==> config.mk <==
export PLATFORM = ihp-sg13g2
export DESIGN_NAME = dmem_access
export DESIGN_NICKNAME = d
export VERILOG_FILES = /design/src/rtl/dmem_access.sv
export SDC_FILE = /design/constraint.sdc
export NUM_CORES = 1
export LEC_CHECK = 0
export ABC_AREA = 0
export BUFFER_PORTS_ARGS = -buffer_cell sg13g2_buf_2
export CAP_MARGIN = 20
export CORE_UTILIZATION = 54
export CTS_BUF_LIST = sg13g2_buf_8 sg13g2_buf_16
export CTS_CLUSTER_DIAMETER = 50
export DETAILED_ROUTE_END_ITERATION = 16
export HOLD_SLACK_MARGIN = 0.12
export PLACE_DENSITY = 0.79
export REMOVE_ABC_BUFFERS = 1
export SETUP_SLACK_MARGIN = 0.02
export SYNTH_ARGS = -nofsm -noshare
export SYNTH_HDL_FRONTEND = slang
export SYNTH_SLANG_ARGS = --single-unit
==> constraint.sdc <==
create_clock -name clk -period 1.8 [get_ports clk]
set_input_delay 0.18 -clock clk [delete_from_list [all_inputs] [get_ports clk]]
set_output_delay 0.18 -clock clk [all_outputs]
set_load 0.05 [all_outputs]
==> src/rtl/dmem_access.sv <==
// dmem_access: single-outstanding load/store engine between the LSU and a
// 64-bit word-addressed data-memory bus. Checks alignment, lane-shifts store
// data, and extracts/extends load data for the pipeline response.
module dmem_access (
    input  logic        clk,
    input  logic        rst,
    input  logic        req_valid,
    output logic        req_ready,
    input  logic        req_store,
    input  logic [63:0] req_addr,
    input  logic [63:0] req_wdata,
    input  logic [1:0]  req_size,
    input  logic        req_unsigned,
    output logic        rsp_valid,
    output logic [63:0] rsp_data,
    output logic        rsp_fault,
    output logic        mem_req,
    output logic        mem_we,
    output logic [63:0] mem_addr,
    output logic [63:0] mem_wdata,
    output logic [7:0]  mem_wstrb,
    input  logic        mem_gnt,
    input  logic        mem_rvalid,
    input  logic [63:0] mem_rdata
);

    localparam logic [1:0] S_IDLE = 2'd0;
    localparam logic [1:0] S_REQ  = 2'd1;
    localparam logic [1:0] S_WAIT = 2'd2;
    localparam logic [1:0] S_RESP = 2'd3;

    logic [1:0]  state;
    logic        fault_q;
    logic        store_q;
    logic        unsigned_q;
    logic [1:0]  size_q;
    logic [63:0] addr_q;
    logic [63:0] wdata_q;
    logic [63:0] rsp_q;

    logic        accept;
    logic        misaligned;
    logic        capture;

    // Byte-enable pattern for an access of 2^size bytes starting at lane off.
    function automatic logic [7:0] lane_strobe(input logic [1:0] size, input logic [2:0] off);
        logic [7:0] mask;
        case (size)
            2'd0:    mask = 8'h01;
            2'd1:    mask = 8'h03;
            2'd2:    mask = 8'h0F;
            default: mask = 8'hFF;
        endcase
        return mask << off;
    endfunction

    // Shift the addressed lane down, keep 8/16/32/64 bits, then sign- or zero-extend.
    function automatic logic [63:0] load_extract(input logic [63:0] rdata, input logic [2:0] off,
                                                 input logic [1:0] size, input logic uns);
        logic signed [63:0] sh;
        logic [63:0]        res;
        sh = $signed(rdata >> {off, 3'b000});
        case (size)
            2'd0:    res = uns ? {56'd0, sh[7:0]}  : {{56{sh[7]}},  sh[7:0]};
            2'd1:    res = uns ? {48'd0, sh[15:0]} : {{48{sh[15]}}, sh[15:0]};
            2'd2:    res = uns ? {32'd0, sh[31:0]} : {{32{sh[31]}}, sh[31:0]};
            default: res = sh;
        endcase
        return res;
    endfunction

    assign accept = req_valid && (state == S_IDLE);

    // Natural alignment: half needs addr[0]=0, word addr[1:0]=0, dword addr[2:0]=0.
    always_comb begin
        misaligned = 1'b0;
        case (req_size)
            2'd1:    misaligned = req_addr[0];
            2'd2:    misaligned = |req_addr[1:0];
            2'd3:    misaligned = |req_addr[2:0];
            default: misaligned = 1'b0;
        endcase
    end

    // Read data / write ack is only meaningful once the bus has granted us.
    assign capture = mem_rvalid && (((state == S_REQ) && mem_gnt) || (state == S_WAIT));

    // Control FSM; reset abandons any outstanding bus transaction.
    always_ff @(posedge clk or posedge rst) begin
        if (rst) begin
            state   <= S_IDLE;
            fault_q <= 1'b0;
        end else begin
            case (state)
                S_IDLE: if (accept) begin
                    fault_q <= misaligned;
                    state   <= misaligned ? S_RESP : S_REQ;
                end
                S_REQ: if (mem_gnt) begin
                    state <= mem_rvalid ? S_RESP : S_WAIT;
                end
                S_WAIT: if (mem_rvalid) begin
                    state <= S_RESP;
                end
                default: state <= S_IDLE;
            endcase
        end
    end

    // Request fields and response data; outputs are gated by state so these need no reset.
    always_ff @(posedge clk) begin
        if (accept) begin
            store_q    <= req_store;
            unsigned_q <= req_unsigned;
            size_q     <= req_size;
            addr_q     <= req_addr;
            wdata_q    <= req_wdata;
            rsp_q      <= 64'd0;
        end else if (capture) begin
            rsp_q <= store_q ? 64'd0 : load_extract(mem_rdata, addr_q[2:0], size_q, unsigned_q);
        end
    end

    assign req_ready = (state == S_IDLE);
    assign rsp_valid = (state == S_RESP);
    assign rsp_fault = (state == S_RESP) && fault_q;
    assign rsp_data  = (state == S_RESP) ? rsp_q : 64'd0;

    assign mem_req   = (state == S_REQ);
    assign mem_we    = mem_req && store_q;
    assign mem_addr  = mem_req ? {addr_q[63:3], 3'b000} : 64'd0;
    assign mem_wdata = mem_we ? (wdata_q << {addr_q[2:0], 3'b000}) : 64'd0;
    assign mem_wstrb = mem_we ? lane_strobe(size_q, addr_q[2:0]) : 8'd0;

endmodule

# After elaboration in Yosys (flattened, before gate mapping)
# Index checks and enable logic that the tools add are counted.
op_classes:
  n_eq_ne: 11
  n_mux: 17
  shift: 3
  reduce_logical: 12
ops:
  columns: ["operator", "n"]
  rows:
  - ["$mux W64", 7]
  - ["$pmux W64 S3", 1]
  - ["$shl A64 B6 Y64", 1]
  - ["$shr A64 B6 Y64", 1]
  - ["$pmux W8 S3", 1]
  - ["$eq A2 B2 Y1 const B", 5]
  - ["$mux W2", 4]
  - ["$mux W8", 1]
  - ["$shl A8 B3 Y8", 1]
  - ["$eq A2 B1 Y1 const B", 3]
  - ["$pmux W2 S3", 1]
  - ["$logic_and A1 B1 Y1", 5]
  - ["$logic_not A2 Y1", 2]
  - ["$ne A2 B1 Y1 const B", 2]
  - ["$pmux W1 S3", 1]
  - ["$reduce_and A3 Y1", 1]
  - ["$reduce_or A3 Y1", 1]
  - ["$ne A2 B2 Y1 const B", 1]
  - ["$reduce_and A2 Y1", 1]
  - ["$reduce_or A2 Y1", 1]
  - ["$logic_or A1 B1 Y1", 1]
  - ["$mux W1", 1]
word_totals:
  inputBits: 201
  out_inout_bits: 205
  ff_bits: 199
  word_cells: 51

# Depth between registers and ports, before layout
# Gate-level depths: netlist of the first run.
logic_depth:
  ltp_word: 5
  depth_mapped: 10
  depth_no_buf: 6

# Worst setup path after synthesis of the first run
# No wires, ideal clock.
synth_timing:
  path_kind: "register -> output"
  startpoint: "register addr_q[0]"
  endpoint: "output mem_wstrb[6]"
  arrival_time_ns: 1.459
  slack_ns: 0.161
  path_buffers: 5
  required_ns: 1.620
  path_stages_with_launch: 8
  cell_sequence: "dfrbpq_1 buf_8 buf_4 buf_4 buf_4 buf_2 nor2_1 nor4_1"
synth_between:
  elab_chain_cells: 2
synth_rtl:
  columns: ["element", "line", "text"]
  rows:
  - ["start: declaration", "37", "logic [63:0] addr_q;"]
  - ["start signal: assignment", "116", "addr_q <= req_addr;"]
  - ["$shl A8 B3 Y8", "54", "return mask << off;"]
  - ["$mux W8", "133", "assign mem_wstrb = mem_we ? lane_strobe(size_q, addr_q[2:0]) : 8'd0;"]
  - ["end: declaration", "21", "output logic [7:0] mem_wstrb,"]
# Every way passes these cells.

# Worst setup path after layout of the first run
layout_timing:
  startpoint: "register addr_q[0]"
  endpoint: "output mem_wdata[50]"
layout_between:
  elab_chain_cells: 2
layout_rtl:
  columns: ["element", "line", "text"]
  rows:
  - ["$shl A64 B6 Y64", "132", "assign mem_wdata = mem_we ? (wdata_q << {addr_q[2:0], 3'b000}) : 64'd0;"]
  - ["$mux W64", "132", null]
  - ["end: declaration", "20", "output logic [63:0] mem_wdata,"]
# Every way passes these cells.

==> results of run 1 <==
-- metrics by stage --
step | instance area [um2] | hold slack (ns) | setup TNS [ns] | power [mW]
2_1_floorplan | 22700 | 0.259 | -750.47 | 18.7
3_3_place_gp | 27700 | 0.279 | 0 | 21.0
3_5_place_dp | 27700 | 0.288 | 0 | 21.3
4_1_cts | 31900 | 0.151 | 0 | 25.8
5_1_grt | 32500 | 0.153 | -0.482 | 28.4
6_report | 32500 | 0.174 | 0 | 27.5
-- registers in the layout, summed over array words and instances, names as in the netlist --
| register | flops |
|---|---|
| fault_q | 1 |
| store_q | 1 |
| wdata_q | 64 |
| unsigned_q | 1 |
| size_q | 2 |
| state | 2 |
| addr_q | 64 |
| rsp_q | 64 |
-- layer usage --
metal   vias to the layer above  share of wire
Metal5                        -         0.0010
Metal3                     1160           0.42
Metal1                     6144              -
Metal2                     6834           0.47
Metal4                       22           0.11
-- area by class of cell --
class	count	area share
clock buffer	49	0.0462
timing repair buffer	742	0.252
multi-input combinational	923	0.352
clock inverter	7	0.00117
sequential	199	0.300
tie	199	0.0444
inverter	21	0.00430
-- power by group --
part	switching, mW	internal (mW)
registers	1.25	8.85
logic	7.57	5.65
clock network	1.53	2.66
-- worst max-delay path, delay by kind of cell, from the launching register on --
family | cells | cell delay (ns)
buffers and inverters | 4 | 0.46
AO/OA/AOI/OAI | 2 | 0.25
flip-flops | 1 | 0.22
multiplexers | 1 | 0.18
AND/OR/NAND/NOR | 1 | 0.12
-- kinds of logic (layout without fill, tap and decap cells) --
kind of cell    count (synthesis)  after routing  share of synthesized area
other cells                     2            199                   0.000646
mux                           282            282                      0.238
buf+inv                       139            819                     0.0597
compound gates                228            228                      0.109
flops                         199            199                      0.434
simple gates                  413            413                      0.160
-- how the worst max path moves through the flow --
stage / to / slack [ns] / depth (start not counted)
after global placement: mem_wdata[63] / 0.23 / 8
after CTS: mem_wdata[57] / 0.02 / 8
after floorplan: rsp_q[32] / -4.38 / 5
after detailed placement: mem_addr[5] / 0.19 / 7
final: mem_wdata[50] / 0.02 / 8
after global routing: mem_wdata[62] / -0.05 / 9
-- what timing repair did --
item / CTS / global route
setup endpoints to repair: 101 / 94
pin swaps: 2 / 10
hold endpoints to repair: 146 / 0
gates cloned: 0 / 0
hold buffers: 146 / 0
setup buffers: 6 / 16
gates resized for setup: 50 / 100
-- placed cells by master (no fill, tap or decap), types with 22 or more instances in the layout --
cell,count
dlygate4sd3_1,146
buf_4,38
a21oi_1,37
or2_1,37
and2_1,155
buf_8,63
mux2_1,268
buf_2,403
a22oi_1,80
nor2_1,50
nand2_1,68
dfrbpq_1,195
buf_1,125
nand3_1,49
o21ai_1,57
inv_1,22
a21oi_2,39
tiehi,196
==> qor.csv, run 1 <==
stage;metric;value;unit
run_status;outcome;complete, but fails checks;
run_status;violations;fanout limit;
clock_tree;clock-root-buffer;buf_8;
final_layout;fin_cells;2140;
routing;dr_wl_metal3;33600;um
grt;grt-ovfl-total;0;
routing;drc_errors;0;
yosys;yosys.cell_types.count;36;
grt;grt_usage;0.166;
setup_path;cpMostUsedCell;buf_8;
grt;grt_busiest_layer;Metal2;
routing;wl;80800;um
worst_hold_path;min_path_cells;4;
clock_tree;cts_tree;built;
yosys;syn_area_per_cell;17.8;um2
setup_path;rrSetupSlack;0.18;ns
clock_tree;clock_latency;0.38;ns
floorplan;core_area;40800;um2
timing;drv_fanout;1;
place;dpl.hpwl;50600;um
floorplan;die_w;239;um
floorplan;rows;53;
setup_path;max_stage_delay;0.22;ns
final_layout;drive_gt1_frac;0.274;
place;gp_congestion;0.626;
timing;min_period;1.78;ns
routing;wl_metal2;38000;um
timing;grt_setup_unrepaired;true;
yosys;yosys_most_used_dff;dfrbpq_1;
yosys;synth_top_area_frac;0.434;
place;placed_cells;1916;
grt;gr-usage-metal3;0.249;
setup_path;crit_type;reg -> out;
yosys;yosysMostFrequentCell;mux2_1;
final_layout;fillers;1416;
yosys;synthTopCellsByArea;dfrbpq_1 (43%), mux2_1 (22%), and2_1 (6.3%);
place;io_buffers;402;
final_layout;multi_input_area;11400;um2
yosys;ys_seq_area_frac;0.434;
timing;setup_viol;0;
routing;wire_per_inst;37.8;um
grt;use_metal4;0.0150;
yosys;netlist_area;22500;um2
routing;vias;14200;
grt;grt_pass1_vias;13500;
floorplan;ios;406;
timing;slew_violations;0;
timing;slew_headroom;0.831;
setup_path;crit_start;addr_q[0];
routing;drt_iter0_drc;1511;
routing;wl_metal4;9180;um
setup_path;crit_chain;buf_8, buf_4, buf_8, mux2_1, a22oi_1, or2_1, a21oi_1, buf_8;
grt;grt_max_degree;17;
floorplan;die_y;239;um
clock_tree;clk_pin_slew;0.03;ns
yosys;ys_warn_count;1;
yosys;netlist_instances;1263;
final_layout;antenna_cells;0;
yosys;synth_common_cells;mux2_1 (270), dfrbpq_1 (199), and2_1 (156);
pwr;ir_drop;11.4;mV
timing;hold_viol_final;0;
clock_tree;clk_path_buf_depth;3;
yosys;synth_largest_area_cell;dfrbpq_1;
timing;finalWorstSetupSlack;0.0242;ns
yosys;synth_seq_cells;199;
routing;antenna_left;0;
setup_path;worstPathRequired;1.62;ns
pwr;powerDensity;846;nW/um2
floorplan;dieArea;57100;um2
worst_hold_path;whs_endpoint;rsp_q[48];
timing;clock.fmax;563;MHz
routing;first_pass_iters;5;
setup_path;reg2regPathDepth;6;
timing;tightest_slew;0.425;ns
routing;viasPerCell;6.62;
setup_path;worstPathMaxFanout;8;
clock_tree;numCtsBuffers;49;
final_layout;area_growth_syn_to_layout;44.7;%
worst_hold_path;min_path_type;in -> reg;
floorplan;nWellTaps;0;
timing;min_period_over_period;0.987;
setup_path;worst_r2r_endpoint;wdata_q[14];
clock_tree;clock_sinks;199;
setup_path;endpoint_kind;primary output;
grt;use_metal2;0.419;
setup_path;crit_path_start_kind;flop;
setup_path;arrival;1.60;ns
floorplan;initial_utilization;0.551;
worst_hold_path;min-delay-start;mem_rdata[48];
timing;finClkSkew;0.00800;ns
final_layout;nets;2336;
flow_run;max-cap-violations;0;
grt;antenna_found_initial;0;
final_layout;final_core_util;0.798;
final_layout;seq_area;9760;um2
place;place_ws;0.192;ns
setup_path;r2r_start;state[1];
pwr;p_leak;851;nW
clock_tree;ctsHtreeMaxLevel;5;
grt;grt_pass1_wl;107000;um
setup_path;worst_path_max_delay_cell;dfrbpq_2;
(Power assumes the default switching activity.)
==> run 2: changes to the inputs <==
REMOVE_ABC_BUFFERS = unset   (was 1)
==> run 2 against run 1 <==
- the run ends with fanout limit, setup timing unresolved
- maximum frequency shrank 3.2%
- clock-buffer cell count stayed put
- clock skew is 0.0053 ns higher
- cell count is essentially flat
==> qor.csv, run 2 (synthesized netlist as in run 1, its figures left out) <==
stage;metric;value;unit
run_status;outcome;complete, but fails checks;
run_status;violations;fanout limit, setup timing;
timing;slew_headroom;0.873;
clock_tree;numCtsBuffers;49;
grt;antenna_found_initial;0;
clock_tree;clock-root-buffer;buf_8;
place;gp_congestion;0.639;
routing;wl;82300;um
final_layout;nets;2334;
final_layout;layout_commonest_cell;buf_2;
final_layout;top_regs;addr_q x64, rsp_q x64, wdata_q x64;
timing;min_period_over_period;1.02;
place;place_area;27800;um2
place;dpl.hpwl;52500;um
setup_path;endpoint_kind;primary output;
routing;wire_per_inst;38.5;um
timing;setup_tns;-0.0348;ns
setup_path;crit_type;reg -> out;
worst_hold_path;min_path_cells;4;
timing;drv_fanout;1;
routing;first_pass_iters;4;
setup_path;r2r_start;state[1];
grt;grt_max_degree;17;
final_layout;fin_cells;2138;
grt;grt-ovfl-total;0;
clock_tree;cts_tree;built;
routing;vias;14200;
grt;grt_pass1_wl;109000;um
clock_tree;clk_pin_slew;0.03;ns
routing;viasPerCell;6.66;
floorplan;initial_utilization;0.551;
timing;setup_viol;1;
timing;finClkSkew;0.0133;ns
pwr;powerDensity;847;nW/um2
clock_tree;ctsHtreeMaxLevel;5;
timing;clock.fmax;545;MHz
place;placed_cells;1914;
timing;tightest_slew;0.319;ns
clock_tree;clk_path_buf_depth;3;
pwr;p_total;27.6;mW
worst_hold_path;min-delay-start;mem_rdata[52];
setup_path;rrSetupSlack;0.15;ns
timing;finalWorstSetupSlack;-0.0348;ns
flow_run;max-cap-violations;0;
worst_hold_path;min_path_type;in -> reg;
setup_path;arrival;1.65;ns
pwr;p_leak;851;nW
floorplan;ios;406;
routing;drt_iter0_drc;1557;
worst_hold_path;whs_endpoint;rsp_q[52];
floorplan;dieArea;57100;um2
final_layout;final_area;32600;um2
routing;drc_errors;0;
setup_path;reg2regPathDepth;6;
pwr;ir_drop;17.4;mV
setup_path;worst_r2r_endpoint;addr_q[4];
setup_path;worstPathMaxFanout;8;
grt;grt_usage;0.169;
final_layout;area_growth_syn_to_layout;45.0;%
setup_path;worstPathRequired;1.62;ns
timing;slew_violations;0;
floorplan;core_area;40800;um2
timing;whs;0.206;ns
timing;grt_setup_unrepaired;true;
floorplan;die_y;239;um
clock_tree;clock_sinks;199;
timing;min_period;1.83;ns
timing;hold_viol_final;0;
final_layout;antenna_cells;0;
floorplan;nWellTaps;0;
setup_path;crit_path_start_kind;flop;
floorplan;die_w;239;um
routing;antenna_left;0;
place;io_buffers;402;
final_layout;drive_gt1_frac;0.276;
clock_tree;clock_latency;0.38;ns
grt;grt_pass1_vias;13500;
floorplan;rows;53;
final_layout;layout_common_cells;buf_2 (398), mux2_1 (269), tiehi (196), dfrbpq_1 (195), and2_1 (152);
-- run 2: through the flow --
stage	utilization	setup WS [ns]
final	0.799	-0.0348
after global routing	0.799	-0.0997
after CTS	0.783	0.00708
after detailed placement	0.681	0.0498
after global placement	0.681	0.124
after floorplan	-	0.161
-- run 2: layout make-up --
class	instances	area, um2
clock buffers	49	1500
fillers	1407	8180
multi-input cells	923	11400
tie cells	199	1440
clock inverters	7	38.1
repair buffers	740	8290
flip-flops and latches	199	9760
inverters	21	129
-- run 2: worst max path at each step --
stage | startpoint | end | slack (ns) | depth (start not counted)
after floorplan | addr_q[0] | mem_wstrb[6] | 0.16 | 7
after global placement | state[0] | mem_wdata[38] | 0.12 | 7
after detailed placement | state[0] | mem_wdata[34] | 0.05 | 7
after CTS | state[0] | mem_wdata[46] | 0.007 | 7
after global routing | addr_q[0] | mem_wdata[41] | -0.1 | 8
final | addr_q[0] | mem_wdata[41] | -0.03 | 8
-- run 2: worst max-delay path, cell delays in order, from the launching register on --
cell      delay, ns
dfrbpq_2       0.21
buf_8          0.10
buf_4          0.13
buf_2          0.12
mux2_1         0.21
mux2_1         0.16
a22oi_1        0.12
nor2_1         0.09
buf_4          0.14
-- run 2: layer usage --
layer / vias to the layer above / track usage / wire length, um
Metal1: 6146 / - / -
Metal5: - / 0.00290 / 566
Metal4: 46 / 0.0245 / 9960
Metal2: 6825 / 0.420 / 38100
Metal3: 1221 / 0.249 / 33700
-- run 2: report_power, final --
group | internal (mW) | total (mW) | switching (mW)
clock network | 2.66 | 4.17 | 1.52
registers | 8.85 | 10.2 | 1.32
logic | 5.69 | 13.3 | 7.57
-- run 2: timing repair --
item                                   in CTS  in global routing
setup buffers                              12                 10
hold buffers                              146                  0
endpoints found under the hold margin     146                  0
resized for setup                          32                112
pin swaps                                   4                  4
setup endpoints to repair                  81                 95
==> run 3: changes to the inputs <==
CORE_MARGIN = 24   (was unset)
==> run 3 against run 2 <==
- the run ends with fanout limit unresolved
- clock-buffer cell count is the same
- first-iteration DRC count shrank 2.3%
- non-clock buffer count shrank 10
- highest routed layer unchanged
==> qor.csv, run 3 (synthesized netlist as in run 1, its figures left out) <==
stage;metric;value;unit
routing;first_pass_iters;4;
clock_tree;clk_path_buf_depth;3;
grt;grt_usage;0.153;
timing;slew_violations;0;
floorplan;die_y;252;um
floorplan;core_area;40900;um2
final_layout;final_area;32300;um2
final_layout;area_growth_syn_to_layout;43.9;%
setup_path;crit_buf_inv;4;
setup_path;crit_path_start_kind;flop;
pwr;powerDensity;843;nW/um2
setup_path;crit_family;buffers and inverters;
routing;antenna_left;0;
flow_run;max-cap-violations;0;
worst_hold_path;min_path_type;in -> reg;
clock_tree;numCtsBuffers;49;
setup_path;crit_chain;buf_8, buf_8, buf_4, mux2_1, mux2_1, a22oi_1, nor2_1, buf_4;
timing;grt_setup_unrepaired;true;
timing;clock.fmax;560;MHz
setup_path;max_stage_delay;0.21;ns
final_layout;nets;2324;
final_layout;antenna_cells;0;
final_layout;top_regs;addr_q x64, rsp_q x64, wdata_q x64;
timing;finClkSkew;0.0145;ns
routing;viasPerCell;6.44;
floorplan;ios;406;
final_layout;layout_commonest_cell;buf_2;
setup_path;endpoint_kind;primary output;
place;io_buffers;402;
grt;grt_max_degree;17;
grt;grt_pass1_vias;13100;
grt;grt-ovfl-total;0;
clock_tree;clock_latency;0.38;ns
pwr;pwr-share-seq;0.371;
pwr;p_switching;10.3;mW
final_layout;drive_gt1_frac;0.277;
place;gp_congestion;0.622;
timing;hold_viol_final;0;
setup_path;crit_type;reg -> out;
grt;grt_pass1_wl;109000;um
floorplan;nWellTaps;0;
setup_path;worst_path_max_delay_cell;dfrbpq_2;
floorplan;dieArea;63500;um2
grt;antenna_found_initial;0;
timing;min_period_over_period;0.993;
setup_path;arrival;1.61;ns
pwr;ir_drop;27.0;mV
timing;slew_headroom;0.829;
timing;min_period;1.79;ns
routing;wl;80900;um
routing;vias;13700;
pwr;internal_power;17.0;mW
clock_tree;clock_sinks;199;
pwr;p_leak;853;nW
place;dpl.hpwl;54200;um
pwr;combPwrFrac;0.476;
pwr;p_sw_frac;0.376;
timing;setup_viol;0;
floorplan;rows;53;
pwr;power.share.clock;0.153;
run_status;outcome;complete, but fails checks;
final_layout;layout_common_cells;buf_2 (420), mux2_1 (266), tiehi (196), dfrbpq_1 (196), and2_1 (153);
clock_tree;clk_pin_slew;0.03;ns
setup_path;worstPathRequired;1.62;ns
run_status;violations;fanout limit;
final_layout;final_core_util;0.791;
floorplan;initial_utilization;0.550;
place;place_area;27600;um2
routing;drt_iter0_drc;1521;
routing;drc_errors;0;
routing;wire_per_inst;38.0;um
clock_tree;cts_tree;built;
timing;drv_fanout;1;
floorplan;die_w;252;um
clock_tree;clock-root-buffer;buf_8;
timing;tightest_slew;0.430;ns
setup_path;worstPathMaxFanout;8;
clock_tree;ctsHtreeMaxLevel;5;
run 3: cell count changes in the layout (fill, tap and decap cells not counted), sizes merged:
cell	before	now
dlygate4sd3	146	145
buf	643	634
run 3: worst paths after layout:
path                          startpoint       endpoint  slack (ns)  depth (start not counted)
setup / recovery               addr_q[0]  mem_wdata[44]        0.01                          8
max in group asynchronous            rst       state[1]        1.33                          3
setup reg to reg                state[1]     addr_q[18]        0.17                          6
hold reg to reg                 rsp_q[8]       rsp_q[8]        0.29                          2
min in group asynchronous            rst        fault_q        0.45                          3
hold / removal             mem_rdata[51]      rsp_q[51]        0.19                          4
run 3: stage by stage:
step / setup TNS (ns) / hold slack, ns / instances / total power, mW / setup slack (ns)
6_report: 0 / 0.195 / 2128 / 27.3 / 0.0133
5_1_grt: -0.349 / 0.175 / 2128 / 28.2 / -0.0977
4_1_cts: 0 / 0.165 / 2119 / 25.9 / 0.0250
3_5_place_dp: 0 / 0.286 / 1909 / 21.4 / 0.113
3_3_place_gp: 0 / 0.277 / 1909 / 21.2 / 0.152
2_1_floorplan: 0 / 0.259 / 1460 / 18.4 / 0.161
run 3: cell type report:
cell class                      instances  area, um2
Clock inverter                          7       38.1
Multi-Input combinational cell        923      11500
Clock buffer                           49       1500
Timing Repair Buffer                  730       8020
Tie cell                              199       1440
Inverter                               21        125
Fill cell                            1502       8530
Sequential cell                       199       9750
run 3: power groups by stage:
stage,Clock [mW],Sequential (mW),Combinational [mW]
detailed placement,0,9.97,11.4
CTS,4.07,9.92,11.9
floorplan,0,9.41,8.96
global placement,0,9.93,11.2
finish,4.16,10.1,13.0
global route,4.34,10.3,13.6
run 3: metal layers:
metal	track usage	wire length (um)
Metal2	0.387	39300
Metal3	0.227	33200
Metal4	0.0159	8270
Metal5	0	173
run 3: worst register-to-register path: stages, from the launching register on:
cell and delay (ns):
dfrbpq_1 0.22, or2_1 0.16, nor2_1 0.35, buf_8 0.20, buf_2 0.17, buf_2 0.20, mux2_1 0.22
run 3: timing repair:
action,CTS,global route
hold buffers,145,0
hold endpoints to repair,146,0
pin swaps,5,12
setup endpoints to repair,96,107
setup buffers,9,9
gates resized for setup,51,81
